File: src/rtl/ram_sp_port_ctrl.sv
// Single-port table RAM front end: zero-latency lookups, posted updates through a
// forwarding FIFO, and a hardware clear sweep that writes INITVALUE to every entry.
module ram_sp_port_ctrl #(
  parameter int                   DATAWIDTH = 64,
  parameter int                   INDEXSIZE = 256,
  parameter int                   LOGINDEX  = 8,
  parameter logic [DATAWIDTH-1:0] INITVALUE = '0,
  parameter int                   FIFODEPTH = 4,
  parameter int                   LOGFIFO   = 2
) (
  input  logic                 clock,
  input  logic                 reset_n,
  input  logic                 lkp_valid_in,
  input  logic [LOGINDEX-1:0]  lkp_index_in,
  output logic                 lkp_ready_out,
  output logic [DATAWIDTH-1:0] lkp_data_out,
  input  logic                 upd_valid_in,
  input  logic [LOGINDEX-1:0]  upd_index_in,
  input  logic [DATAWIDTH-1:0] upd_data_in,
  output logic                 upd_ready_out,
  input  logic                 clr_in,
  output logic                 busy_out,
  output logic                 ram_we_out,
  output logic [LOGINDEX-1:0]  ram_index_out,
  output logic [DATAWIDTH-1:0] ram_data_out,
  input  logic [DATAWIDTH-1:0] ram_data_in
);

  localparam int CNTW = LOGFIFO + 1;
  localparam int CLRW = LOGINDEX + 1;
  localparam logic [CNTW-1:0] FULL_CNT = CNTW'(FIFODEPTH);
  localparam logic [CLRW-1:0] LAST_IDX = CLRW'(INDEXSIZE - 1);

  typedef enum logic {RUN, CLEAR} state_t;

  state_t               state, state_nxt;
  logic [CLRW-1:0]      clr_cnt, clr_cnt_nxt;
  logic [LOGFIFO-1:0]   rd_ptr, wr_ptr, fwd_slot;
  logic [CNTW-1:0]      count;
  logic [LOGINDEX-1:0]  fifo_idx [FIFODEPTH];
  logic [DATAWIDTH-1:0] fifo_dat [FIFODEPTH];
  logic                 full, push, pop, flush;

  assign full = (count == FULL_CNT);
  assign push = upd_valid_in && upd_ready_out;

  always_ff @(posedge clock or negedge reset_n) begin
    if (!reset_n) begin
      state   <= RUN;
      clr_cnt <= '0;
    end else begin
      state   <= state_nxt;
      clr_cnt <= clr_cnt_nxt;
    end
  end

  always_comb begin
    state_nxt     = state;
    clr_cnt_nxt   = clr_cnt;
    ram_we_out    = 1'b0;
    ram_index_out = '0;
    ram_data_out  = '0;
    busy_out      = 1'b0;
    lkp_ready_out = 1'b1;
    upd_ready_out = 1'b0;
    pop           = 1'b0;
    flush         = 1'b0;
    case (state)
      RUN: begin
        upd_ready_out = !full && !clr_in;
        // A full FIFO steals the port from lookups so updates can never back up forever.
        if (full) begin
          pop           = 1'b1;
          ram_we_out    = 1'b1;
          ram_index_out = fifo_idx[rd_ptr];
          ram_data_out  = fifo_dat[rd_ptr];
          lkp_ready_out = 1'b0;
        end else if (lkp_valid_in) begin
          ram_index_out = lkp_index_in;
        end else if (count != '0) begin
          pop           = 1'b1;
          ram_we_out    = 1'b1;
          ram_index_out = fifo_idx[rd_ptr];
          ram_data_out  = fifo_dat[rd_ptr];
        end
        if (clr_in) begin
          flush       = 1'b1;
          clr_cnt_nxt = '0;
          state_nxt   = CLEAR;
        end
      end
      CLEAR: begin
        busy_out      = 1'b1;
        lkp_ready_out = 1'b0;
        ram_we_out    = 1'b1;
        ram_index_out = clr_cnt[LOGINDEX-1:0];
        ram_data_out  = INITVALUE;
        if (clr_in) begin
          clr_cnt_nxt = '0;
        end else begin
          clr_cnt_nxt = clr_cnt + CLRW'(1);
          if (clr_cnt == LAST_IDX) state_nxt = RUN;
        end
      end
      default: state_nxt = RUN;
    endcase
  end

  always_ff @(posedge clock or negedge reset_n) begin
    if (!reset_n) begin
      rd_ptr <= '0;
      wr_ptr <= '0;
      count  <= '0;
    end else if (flush) begin
      rd_ptr <= '0;
      wr_ptr <= '0;
      count  <= '0;
    end else begin
      if (push) wr_ptr <= wr_ptr + LOGFIFO'(1);
      if (pop)  rd_ptr <= rd_ptr + LOGFIFO'(1);
      case ({push, pop})
        2'b10:   count <= count + CNTW'(1);
        2'b01:   count <= count - CNTW'(1);
        default: count <= count;
      endcase
    end
  end

  always_ff @(posedge clock) begin
    if (push) begin
      fifo_idx[wr_ptr] <= upd_index_in;
      fifo_dat[wr_ptr] <= upd_data_in;
    end
  end

  // Walk oldest to youngest so the last match left standing is the youngest entry.
  always_comb begin
    lkp_data_out = ram_data_in;
    fwd_slot     = rd_ptr;
    for (int i = 0; i < FIFODEPTH; i++) begin
      fwd_slot = rd_ptr + LOGFIFO'(i);
      if ((CNTW'(i) < count) && (fifo_idx[fwd_slot] == lkp_index_in))
        lkp_data_out = fifo_dat[fwd_slot];
    end
  end

endmodule

File: config.mk
export PLATFORM = ihp-sg13g2
export DESIGN_NAME = ram_sp_port_ctrl
export DESIGN_NICKNAME = d
export VERILOG_FILES = /design/src/rtl/ram_sp_port_ctrl.sv
export SDC_FILE = /design/constraint.sdc
export NUM_CORES = 1
export LEC_CHECK = 0
export BUFFER_PORTS_ARGS = -buffer_cell sg13g2_buf_1
export CAP_MARGIN = 25
export CORE_ASPECT_RATIO = 1.75
export CORE_MARGIN = 20
export CORE_UTILIZATION = 55
export CTS_CLUSTER_DIAMETER = 40
export DETAILED_ROUTE_END_ITERATION = 16
export GPL_ROUTABILITY_DRIVEN = 0
export PLACE_DENSITY_LB_ADDON = 0.25
export SLEW_MARGIN = 40
export SYNTH_ARGS = -nofsm -noshare
export SYNTH_HDL_FRONTEND = slang
export SYNTH_SLANG_ARGS = --single-unit
File: constraint.sdc
create_clock -name clock -period 1.5 [get_ports clock]
set_input_delay 0 -clock clock [delete_from_list [all_inputs] [get_ports clock]]
set_output_delay 0 -clock clock [all_outputs]
set_load 0.01 [all_outputs]
== Word-level counts from Yosys, hierarchy flattened ==
Memories as Yosys holds them, arrays and structs flattened.
Index checks and enable logic that the tools add are counted.

* Memory bits (writable): 288
* Bits of input ports: 149
* Register bits after elaboration: 17
* Output and inout port bits: 140
* Word-level logic and storage cells: 77
* Memories kept: 2

{| class="wikitable"
|+ Memories
! name !! depth !! bits a word !! read ports !! clocked after Yosys merged registers in !! wr ports !! RTL line !! text
|-
| fifo_dat || 4 || 64 || 4 || 0 || 1 || 41 || <nowiki>logic [DATAWIDTH-1:0] fifo_dat [FIFODEPTH];</nowiki>
|-
| fifo_idx || 4 || 8 || 4 || 0 || 1 || 40 || <nowiki>logic [LOGINDEX-1:0] fifo_idx [FIFODEPTH];</nowiki>
|}

* Add/subtract/negate cells: 7
* Magnitude comparators: 4
* Mux-type cells: 37
* Reductions and logical operators: 12
* Equality and inequality tests: 9
* Bitwise gates (word level): 1

{| class="wikitable"
|+ Operators by type and width
! operator !! count
|-
| 64-bit two-way mux || 7
|-
| 64-bit one-hot mux with 2 select lines || 1
|-
| 8-bit equality test || 4
|-
| 8-bit two-way mux || 3
|-
| 9-bit two-way mux || 2
|-
| 9-bit one-hot mux with 2 select lines || 1
|-
| 8-bit one-hot mux with 2 select lines || 1
|-
| 1-bit two-way mux || 13
|-
| 9-bit by 1-bit adder with 9-bit output, second input constant || 1
|-
| 9-bit by 8-bit equality test with 1-bit output, second input constant || 1
|-
| 2-bit two-way mux || 4
|-
| 1-bit logical AND || 6
|-
| 1-bit by 3-bit less-than comparator with 1-bit output, first input constant || 2
|-
| 2-bit by 3-bit less-than comparator with 1-bit output, first input constant || 2
|-
| 1-bit one-hot mux with 2 select lines || 3
|-
| 3-bit one-hot mux with 2 select lines || 1
|-
| 3-bit nonzero test || 2
|-
| 2-bit by 1-bit adder with 2-bit output, second input constant || 2
|-
| 2-bit adder, second input constant || 2
|-
| 2-bit nonzero test || 2
|-
| 3-bit by 1-bit adder with 3-bit output, second input constant || 1
|-
| 3-bit equality test, second input constant || 1
|-
| 3-bit two-way mux || 1
|-
| 3-bit by 1-bit subtractor with 3-bit output, second input constant || 1
|-
| other kinds (5) || 6
|}

== Longest topological paths before layout ==
Gate-level depths: netlist of run 1.

* Word-level depth: 8
* Gate-level depth with buffers: 13
* Depth with buffers taken out: 7

== Worst setup path before layout of run 1 ==
No wires, ideal clock.

* Path kind: reg-to-output
* Start: reg rd_ptr[1]
* End: out lkp_data_out[10]
* Arrival: 1.519 ns
* Buffers on the path: 5
* Cell stages (with the launch flop): 13
* Required time: 1.500 ns
* Slack: -0.019 ns
* Path through: dfrbpq_1 > buf_8 > buf_16 > mux2_1 > xnor2_1 > or4_1 > a221oi_1 > buf_2 > nand2_2 > buf_8 > buf_16 > a221oi_1 > o21ai_1

* Word-level cells in the longest chain between the ends: 7
* Elaborated cells between the ends (all ways): 17
* Those cells by class: add/sub (3); eq/ne (4); mux (4); reduce/logical (4); memory (2)

{| class="wikitable"
|+ RTL lines
! what !! RTL line !! text
|-
| from (decl) || 38 || <nowiki>logic [LOGFIFO-1:0] rd_ptr, wr_ptr, fwd_slot;</nowiki>
|-
| from (signal assigned) || 120 || <nowiki>if (pop) rd_ptr <= rd_ptr + LOGFIFO'(1);</nowiki>
|-
| 2-bit by 1-bit adder with 2-bit output or memory read 4 x 8 bit (tied branches) || n/a ||
|-
| memory read 4 x 8 bit or 8-bit equality test (tied branches) || n/a ||
|-
| 8-bit equality test or 1-bit logical AND (tied branches) || 142 || <nowiki>if ((CNTW'(i) < count) && (fifo_idx[fwd_slot] == lkp_index_in))</nowiki>
|-
| 1-bit logical AND or 64-bit two-way mux (tied branches) || 142 ||
|-
| 64-bit two-way mux (2 in series) || 142 ||
|-
| 64-bit two-way mux (*) || 142 ||
|-
| to (decl) || 16 || <nowiki>output logic [DATAWIDTH-1:0] lkp_data_out,</nowiki>
|}

Mark *: on every way between the ends. The rest lies on a longest branch, timed or not.

== Final worst setup path of run 1 ==
* Start: reg rd_ptr[0]
* End: out lkp_data_out[1]

Same word-level chain as after synthesis.

==> out/results.ini, run 1 <==
[critical_path]
crit_path_frequent_cell = buf_8
worstSetupEndpoint = lkp_data_out[1]
rr_startpoint = count[1]$_DFFE_PN0P_
reg2reg_setup_slack_ns = -0.07
arrival_ns = 2.17
cp_num_cells = 12
startpoint_type = flip-flop
cp-startpoint = rd_ptr[0]$_DFFE_PN0P_
critPathTopFamily = buffers and inverters
path_cells = buf_8 > buf_2 > mux4_1 > xnor2_1 > nand2_1 > nor2_2 > buf_8 > nand2_2 > buf_8 > a221oi_1 > o21ai_1 > buf_2
critPathKind = flip-flop to output port
slowest_stage = mux4_1
crit_required_ns = 1.50
path_buf_inv = 5
worstSetupEndpointType = output port
r2r-end = fifo_dat[1][46]$_DFFE_PP_
ff2ff_path_depth = 9
cp_max_fo = 8
cp_slowest_stage_delay_ns = 0.27

[floorplan]
rows = 94
fp.dieH_um = 400.3
start_util = 0.5590
num_io_pins = 289
die_w_um = 245.9
taps = 0
die_area_um2 = 98440
coreArea_um2 = 73000

[drt]
wl_per_cell_um = 31.65
via_per_inst = 6.390
drtAntennaViolNets = 0
firstDrtPassIters = 5
drt_wl_total_um = 108300
drt_iter0_drc = 1538
drc_errors = 0
vias = 21870

[timing]
drv_fanout = 0
setup_ws_ns = -0.6734
hold_ws_ns = 0.1824
skew_ns = 0.007072
setup_violations = 180
min_period_over_period = 1.449
worstMarginPinSlew_ns = 0.2904
max-slew-margin-rel = 0.8842
period_needed_ns = 2.173
slew_viol_final = 0
timing.fmax_mhz = 460.1
rsz0062_at_grt = yes
timing_hold_violations_final = 0
tns_ns = -46.60

[cts]
clk_pin_slew_ns = 0.02
clock_latency_ns = 0.28
htreeDepth = 3
clockBufferDepth = 3
cts_root_buffer = buf_16
cts_buffers = 57
cts_tree = done
clock_sinks = 305

[cells_and_area]
post-route-util = 0.7866
final_nets = 3544
area_growth_pct = 40.71
diodes = 0
layout-drive-gt1-share = 0.1998
final_design_area_no_fill_um2 = 57420

[global_routing]
gr-usage-all-layers = 0.1360
grt_pass1_vias = 20980
grt.busiest_layer = Metal2
grt_antenna_before_repair = 0
grt_util_metal3 = 0.1870
grt.metal2_usage = 0.3704
use_metal4 = 0.007838
grt_pass1_wl_um = 156100
overflow = 0
grt_max_degree = 9

[yosys]
synth_top_cell_by_area = dfrbpq_1
synth_top_area_share = 0.3662
synth_seq_area_share = 0.3662
ys_seq_elements = 305
synth_cells = 2206
ys_warn_count = 1
postSynthAreaPerCell_um2 = 18.50
syn_area_um2 = 40810
synth.area.top_cells = dfrbpq_1 37%, mux2_1 24%, mux4_1 7.8%, a21oi_1 4.3%, o21ai_1 3.1%
synthDistinctLibCells = 37

[placed_design]
dp_hpwl_um = 79690
dpl-instance-area_um2 = 48630
io_buffer_count = 288

[pwr]
p_per_area_nw_per_um2 = 364.6
leakagePower_nw = 1567
p_total_mw = 20.94
vdd_ir_drop_max_mv = 9.515

[flow_run]
maxCapViolations = 0

[run_status]
violations = setup timing
outcome = finished, violations left

[hold_path]
hp-class = primary input to flip-flop

placed cells by master, fill, tap and decap left out, types with 48 or more instances in the layout:
master	n
a21oi_1	120
a21oi_2	75
a221oi_1	48
and2_1	114
buf_1	564
buf_16	123
buf_2	196
buf_4	48
buf_8	145
dfrbpq_1	303
dlygate4sd3_1	74
inv_1	69
mux2_1	523
mux4_1	83
nand3_1	70
nand3b_1	70
nor2_2	57
nor2b_1	96
o21ai_1	138
tiehi	288
cell usage after synthesis (all sizes together):
master and number:
inv 65, mux2 529, xor2 9, and2 117, mux4 83, a22oi 11, nand2b 4, dfrbpq 305
or4 1, and3 19, nor3 23, nor2b 102, nand3 70, a221oi 48, nor2 95, nor4 3
nand3b 70, xnor2 42, or3 1, a21oi 195, and4 2, tiehi 1, buf 241, nand2 20
or2 4, a21o 2, o21ai 138, nand4 6
tightest hold or removal path, cell delays in order:
cell and delay [ns]:
buf_1 0.07, nand3_1 0.09, buf_1 0.13, xnor2_1 0.10
nor2_1 0.03
routing by layer:
metal   routed length, um  vias to the layer above
Metal2              59570                    10360
Metal3              41770                     1075
Metal1                  -                    10430
Metal5                 82                        -
Metal4               6907                       11
worst min path at each step:
| stage | end | from | depth (start not counted) |
|---|---|---|---|
| after floorplan | clr_cnt[0]$_DFFE_PN0P_ | reset_n | 0 |
| after global placement | clr_cnt[6]$_DFFE_PN0P_ | clr_in | 2 |
| after detailed placement | clr_cnt[7]$_DFFE_PN0P_ | clr_in | 2 |
| after CTS | wr_ptr[0]$_DFFE_PN0P_ | upd_valid_in | 5 |
| after global routing | count[0]$_DFFE_PN0P_ | upd_valid_in | 5 |
| final | count[0]$_DFFE_PN0P_ | upd_valid_in | 5 |
power breakdown:
group          switching, mW  total (mW)  internal (mW)
clock                   2.87        9.14           6.26
sequential           0.00489        11.0           11.0
combinational          0.424       0.771          0.347
layout make-up:
type / instances / area [um^2]
Clock inverter: 21 / 148.8
Multi-Input combinational cell: 1594 / 23080
Timing Repair Buffer: 1084 / 13870
Inverter: 65 / 375.6
Fill cell: 2650 / 15580
Clock buffer: 66 / 2907
Sequential cell: 305 / 14950
Tie cell: 288 / 2090
sequential cells by signal, indices dropped and copies added (netlist names):
name / flops
clr_cnt: 9
rd_ptr: 2
wr_ptr: 2
fifo_dat: 256
fifo_idx: 32
state: 1
count: 3
cell families after synthesis:
| logic type | share of synthesized area |
|---|---|
| flip-flops | 0.3662 |
| other | 0.0001779 |
| buffers and inverters | 0.08435 |
| multiplexers | 0.3127 |
| AND/OR/NAND/NOR | 0.1238 |
| XOR/XNOR | 0.01814 |
| AO/OA/AOI/OAI | 0.09466 |
through the flow:
step                instances  setup WS, ns
floorplan                2493     -0.009141
global placement         3210       -0.4141
detailed placement       3211       -0.4840
CTS                      3388       -0.6564
global route             3423       -0.8395
finish                   3423       -0.6734
what timing repair did:
| action | 4_1_cts | 5_1_grt |
|---|---|---|
| pin swaps | 44 | 55 |
| hold buffers | 74 | 0 |
| endpoints found under the hold margin | 294 | 0 |
| resized for setup | 382 | 276 |
| setup endpoints to repair | 158 | 319 |
| setup buffers | 16 | 45 |
| cloned | 0 | 0 |
Note: power is estimated with default switching activity, not from simulation.
==> run 2, diff against run 1 <==
- CAP_MARGIN: 25 -> default
- CELL_PAD_IN_SITES_DETAIL_PLACEMENT: default -> 0
- CELL_PAD_IN_SITES_GLOBAL_PLACEMENT: default -> 2
- CORE_UTILIZATION: 55 -> 38
==> run 2 against run 1 <==
Compared with the run above: the flow finishes with violations (fanout limit, setup timing); worst setup slack worse by 0.026 ns; count of clock-buffer cells in the layout is 33 higher; cell count is 1.8% higher; clock power is 39% higher; worst hold slack worse by 0.0052 ns; critical path depth is 2 higher; global-route usage is 3.6 points lower; total power is 17% higher; die area is 38% higher; via count is 8.3% lower; sequential share of layout area is 0.41 points lower; register-to-register slack better by 0.06 ns; largest cell class unchanged; highest routed layer unchanged.
==> out/results.ini, run 2 (synthesis results as in run 1) <==
[critical_path]
arrival_ns = 2.20
cp-startpoint = rd_ptr[1]$_DFFE_PN0P_
ff2ff_path_depth = 11
reg2reg_setup_slack_ns = -0.01
worstSetupEndpointType = output port
rr_startpoint = count[1]$_DFFE_PN0P_
cp_slowest_stage_delay_ns = 0.22
worstSetupEndpoint = lkp_data_out[40]
path_cells = buf_8 > buf_8 > mux2_1 > mux2_1 > xnor2_1 > nor4_2 > buf_2 > nand2_2 > buf_4 > buf_16 > buf_4 > mux4_1 > o21ai_1 > buf_2
startpoint_type = flip-flop
slowest_stage = dfrbpq_2
cp_max_fo = 8
r2r-end = fifo_dat[2][36]$_DFFE_PP_
critPathKind = flip-flop to output port
crit_required_ns = 1.50

[drt]
drc_errors = 0
via_per_inst = 5.756
drt_wl_total_um = 105600
wl_per_cell_um = 30.30
drtAntennaViolNets = 0
drt_iter0_drc = 1022
vias = 20070
firstDrtPassIters = 5

[timing]
setup_ws_ns = -0.6996
timing_hold_violations_final = 0
worstMarginPinSlew_ns = 0.3184
slew_viol_final = 0
max-slew-margin-rel = 0.8730
period_needed_ns = 2.200
timing.fmax_mhz = 454.6
min_period_over_period = 1.466
skew_ns = 0.007919
drv_fanout = 1
rsz0062_at_grt = yes
setup_violations = 150
tns_ns = -54.11
hold_ws_ns = 0.1772

[cells_and_area]
reg_top3 = fifo_dat: 256 flops, fifo_idx: 32 flops, clr_cnt: 9 flops
area_growth_pct = 42.99
final_cell_mix = 597 x buf_1, 528 x mux2_1, 301 x dfrbpq_1
largest-register = fifo_dat
diodes = 0
fillers = 5742
final_nets = 3590
final_common_cell = buf_1
post-route-util = 0.5526
finalNonFillerCells = 3486
layout-drive-gt1-share = 0.1882
largest_reg_flops = 256

[floorplan]
start_util = 0.3865
fp.dieH_um = 473.5
num_io_pins = 289
die_area_um2 = 136200
rows = 113
coreArea_um2 = 105600
die_w_um = 287.7
taps = 0

[pwr]
power_frac_comb = 0.031
vdd_ir_drop_max_mv = 15.95
leakagePower_nw = 3449
internal_power_mw = 20.54
p_clk_frac = 0.518
p_per_area_nw_per_um2 = 419.5
netSwitchingFraction = 0.1608
p_seq_frac = 0.451
p_switching_mw = 3.935

[placed_design]
place_inst = 3239
dp_hpwl_um = 84770
io_buffer_count = 288

[cts]
cts_tree = done
clock_latency_ns = 0.32
clk_pin_slew_ns = 0.02
clock_sinks = 305
clockBufferDepth = 3
cts_buffers = 75
htreeDepth = 4
cts_root_buffer = buf_16

[run_status]
violations = fanout limit, setup timing
outcome = finished, violations left

[global_routing]
grt_pass1_vias = 20920
grt_pass1_wl_um = 157600
grt_util_metal3 = 0.1493
grt.busiest_layer = Metal2
grt_max_degree = 17
overflow = 0
grt.metal2_usage = 0.2610
use_metal4 = 0.001183
gr-usage-all-layers = 0.1003
grt_antenna_before_repair = 0

[flow_run]
maxCapViolations = 0

[hold_path]
hp-class = primary input to flip-flop

run 2: stage by stage:
step / instance area [um^2] / total power [mW] / worst slack (ns)
6_report: 58350 / 24.48 / -0.6996
5_1_grt: 58350 / 24.98 / -0.9321
4_1_cts: 57190 / 24.52 / -0.7789
3_5_place_dp: 49150 / 11.70 / -0.5499
3_3_place_gp: 49130 / 11.70 / -0.4501
2_1_floorplan: 42890 / 11.39 / -0.009141
run 2: per-layer routing:
layer   up-vias  wire, um
Metal1    10520         -
Metal5        -         3
Metal3      373     43540
Metal2     9167     59550
Metal4        2      2539
run 2: power groups by stage:
stage               logic (mW)  clock network, mW  registers, mW
global placement         0.578                  0           11.1
global route             0.843               13.1           11.0
CTS                      0.739               12.8           11.0
detailed placement       0.587                  0           11.1
finish                   0.758               12.7           11.0
floorplan                0.271                  0           11.1
run 2: cell type report:
class / count / area, um^2 / share of cell area
Sequential cell: 305 / 14950 / 0.2562
Clock inverter: 23 / 176.0 / 0.003016
Tie cell: 288 / 2090 / 0.03582
Inverter: 65 / 370.1 / 0.006344
Multi-Input combinational cell: 1594 / 22830 / 0.3913
Clock buffer: 99 / 4273 / 0.07323
Timing Repair Buffer: 1112 / 13660 / 0.2341
run 2: critical path, delay by kind of cell, from the launching register on:
| family | cells | cell delay, ns |
|---|---|---|
| buffers and inverters | 7 | 0.71 |
| multiplexers | 3 | 0.46 |
| AND/OR/NAND/NOR | 2 | 0.26 |
| flip-flops | 1 | 0.22 |
| XOR/XNOR | 1 | 0.15 |
| AO/OA/AOI/OAI | 1 | 0.08 |
run 2: worst min-delay path by stage:
stage	start	to	slack [ns]	cells after the start
2_1_floorplan	reset_n	clr_cnt[0]$_DFFE_PN0P_	0.1	0
3_3_place_gp	clr_in	clr_cnt[8]$_DFFE_PN0P_	0.21	2
3_5_place_dp	clr_in	clr_cnt[8]$_DFFE_PN0P_	0.21	2
4_1_cts	upd_valid_in	wr_ptr[1]$_DFFE_PN0P_	0.11	6
5_1_grt	upd_valid_in	wr_ptr[1]$_DFFE_PN0P_	0.13	6
6_report	upd_valid_in	wr_ptr[1]$_DFFE_PN0P_	0.18	6
run 2: what timing repair did:
| action | CTS | global route |
|---|---|---|
| endpoints found under the setup margin | 391 | 391 |
| hold buffers | 74 | 0 |
| gates cloned | 0 | 0 |
| setup buffers | 48 | 9 |
| pin swaps | 107 | 65 |
| endpoints found under the hold margin | 291 | 0 |
| gates resized for setup | 363 | 129 |
==> run 3, diff against run 2 <==
- SETUP_SLACK_MARGIN: default -> 0.05
==> run 3 against run 2 <==
Compared with the run above: worst hold slack improved by 0.00097 ns; count of clock-buffer cells in the layout down 3; critical endpoint is now lkp_data_out[0]; design area decreased by 0.99%; total power fell by 0.39%; worst setup slack better by 0.021 ns; combinational power grew 0.9%; via count increased by 0.37%; the flow still finishes with violations (fanout limit, setup timing); routed wire length grew 0.99%; clock power hardly changed.
==> out/results.ini, run 3 (synthesis results as in run 1) <==
[run_status]
outcome = finished, violations left
violations = fanout limit, setup timing

[floorplan]
die_w_um = 287.7
num_io_pins = 289
coreArea_um2 = 105600
taps = 0
rows = 113
fp.dieH_um = 473.5
start_util = 0.3865
die_area_um2 = 136200

[critical_path]
crit_required_ns = 1.50
critPathKind = flip-flop to output port
arrival_ns = 2.18
path_cells = buf_8 > buf_2 > mux4_1 > xnor2_1 > nand4_1 > buf_4 > or3_2 > buf_16 > buf_1 > o21ai_1 > o21ai_1 > buf_2
startpoint_type = flip-flop
cp_max_fo = 8
slowest_stage = or3_2
cp_slowest_stage_delay_ns = 0.26
worstSetupEndpointType = output port

[timing]
skew_ns = 0.01289
timing.fmax_mhz = 459.1
setup_ws_ns = -0.6783
drv_fanout = 1
slew_viol_final = 0
max-slew-margin-rel = 0.8657
min_period_over_period = 1.452
period_needed_ns = 2.178
rsz0062_at_grt = yes
timing_hold_violations_final = 0
setup_violations = 332
worstMarginPinSlew_ns = 0.3367

[cts]
clk_pin_slew_ns = 0.02
cts_root_buffer = buf_16
htreeDepth = 4
cts_buffers = 74
clock_latency_ns = 0.32
cts_tree = done
clock_sinks = 305
clockBufferDepth = 3

[pwr]
vdd_ir_drop_max_mv = 31.27
leakagePower_nw = 3479
p_total_mw = 24.38
p_per_area_nw_per_um2 = 422.0

[placed_design]
dpl-instance-area_um2 = 49430
preCtsSetupSlack_ns = -0.5603
dp_hpwl_um = 86030
io_buffer_count = 288
place_inst = 3245

[drt]
route.metal4.wl_um = 2339
metal3_length_um = 44140
drc_errors = 0
wl_per_cell_um = 30.72
via_per_inst = 5.801
vias = 20140
wl_metal2_um = 60190
drt_iter0_drc = 954
firstDrtPassIters = 5
highest_layer = Metal5
drt_wl_total_um = 106700
drtAntennaViolNets = 0

[cells_and_area]
final_design_area_no_fill_um2 = 57770
area_growth_pct = 41.57
post-route-util = 0.5471
largest-register = fifo_dat
reg_top3 = fifo_dat: 256 flops, fifo_idx: 32 flops, clr_cnt: 9 flops
layout-drive-gt1-share = 0.1806
diodes = 0
fillers = 5725
largest_reg_flops = 256
seqCellArea_um2 = 14950
final_nets = 3581
final_cell_mix = 622 x buf_1, 528 x mux2_1, 302 x dfrbpq_1
finalNonFillerCells = 3472
final_common_cell = buf_1
multi_input_area_um2 = 22870

[global_routing]
grt_max_degree = 17
gr-usage-all-layers = 0.1018
grt_pass1_wl_um = 159400
grt_antenna_before_repair = 0
overflow = 0
grt_pass1_vias = 21190

[flow_run]
maxCapViolations = 0

[hold_path]
hp-class = primary input to flip-flop

-- run 3: cell types whose count changed in the layout (fill, tap and decap cells not counted), moves of 2 or more --
cell | previous run | this run
nor3_2 | 8 | 3
nor3_1 | 15 | 20
buf_4 | 58 | 50
inv_1 | 67 | 65
buf_8 | 157 | 141
buf_1 | 597 | 622
inv_4 | 8 | 5
a21oi_1 | 149 | 134
a21oi_2 | 46 | 61
buf_2 | 190 | 183
buf_16 | 135 | 130
-- run 3: what timing repair did --
item	in CTS	in global routing
endpoints found under the setup margin	408	422
hold endpoints to repair	298	0
resized for setup	342	86
pin swaps	56	37
setup buffers	25	14
hold buffers	74	0
-- run 3: through the flow --
step | TNS, ns | hold slack, ns
floorplan | 0 | 0.09701
global placement | -49.30 | 0.2244
detailed placement | -58.76 | 0.2329
CTS | -72.41 | 0.1491
global route | -112.49 | 0.1733
finish | -64.84 | 0.1782
-- run 3: path summary, 6_finish.rpt --
check	slack, ns	end	cells after the start	start
max reg2reg	-0.16	fifo_dat[0][6]$_DFFE_PP_	8	count[0]$_DFFE_PN0P_
max in group asynchronous	0.77	wr_ptr[0]$_DFFE_PN0P_	3	reset_n
min in group asynchronous	0.31	clr_cnt[8]$_DFFE_PN0P_	2	reset_n
min reg2reg	0.33	fifo_dat[2][2]$_DFFE_PP_	1	fifo_dat[2][2]$_DFFE_PP_
max	-0.68	lkp_data_out[0]	12	rd_ptr[0]$_DFFE_PN0P_
min	0.18	wr_ptr[1]$_DFFE_PN0P_	6	upd_valid_in
-- run 3: area by class of cell --
type,instances,area share
clock buffer,96,0.07349
inverter,65,0.006627
sequential,305,0.2587
tie,288,0.03618
timing repair buffer,1104,0.2265
multi-input combinational,1594,0.3959
clock inverter,20,0.002513
-- run 3: routing by layer --
metal	up-vias	GRT usage
Metal5	-	0
Metal4	2	0.001027
Metal3	385	0.1526
Metal2	9244	0.2637
Metal1	10510	-
-- run 3: worst max-delay path: cells and delay by family, from the launching register on --
kind | cells | cell delay (ns)
AO/OA/AOI/OAI | 2 | 0.26
XOR/XNOR | 1 | 0.08
buffers and inverters | 6 | 0.65
flip-flops | 1 | 0.23
multiplexers | 1 | 0.23
AND/OR/NAND/NOR | 2 | 0.41
-- run 3: power by group --
group          switching [mW]  internal [mW]
sequential            0.00472           11.0
combinational           0.411          0.353
clock                    3.48           9.09
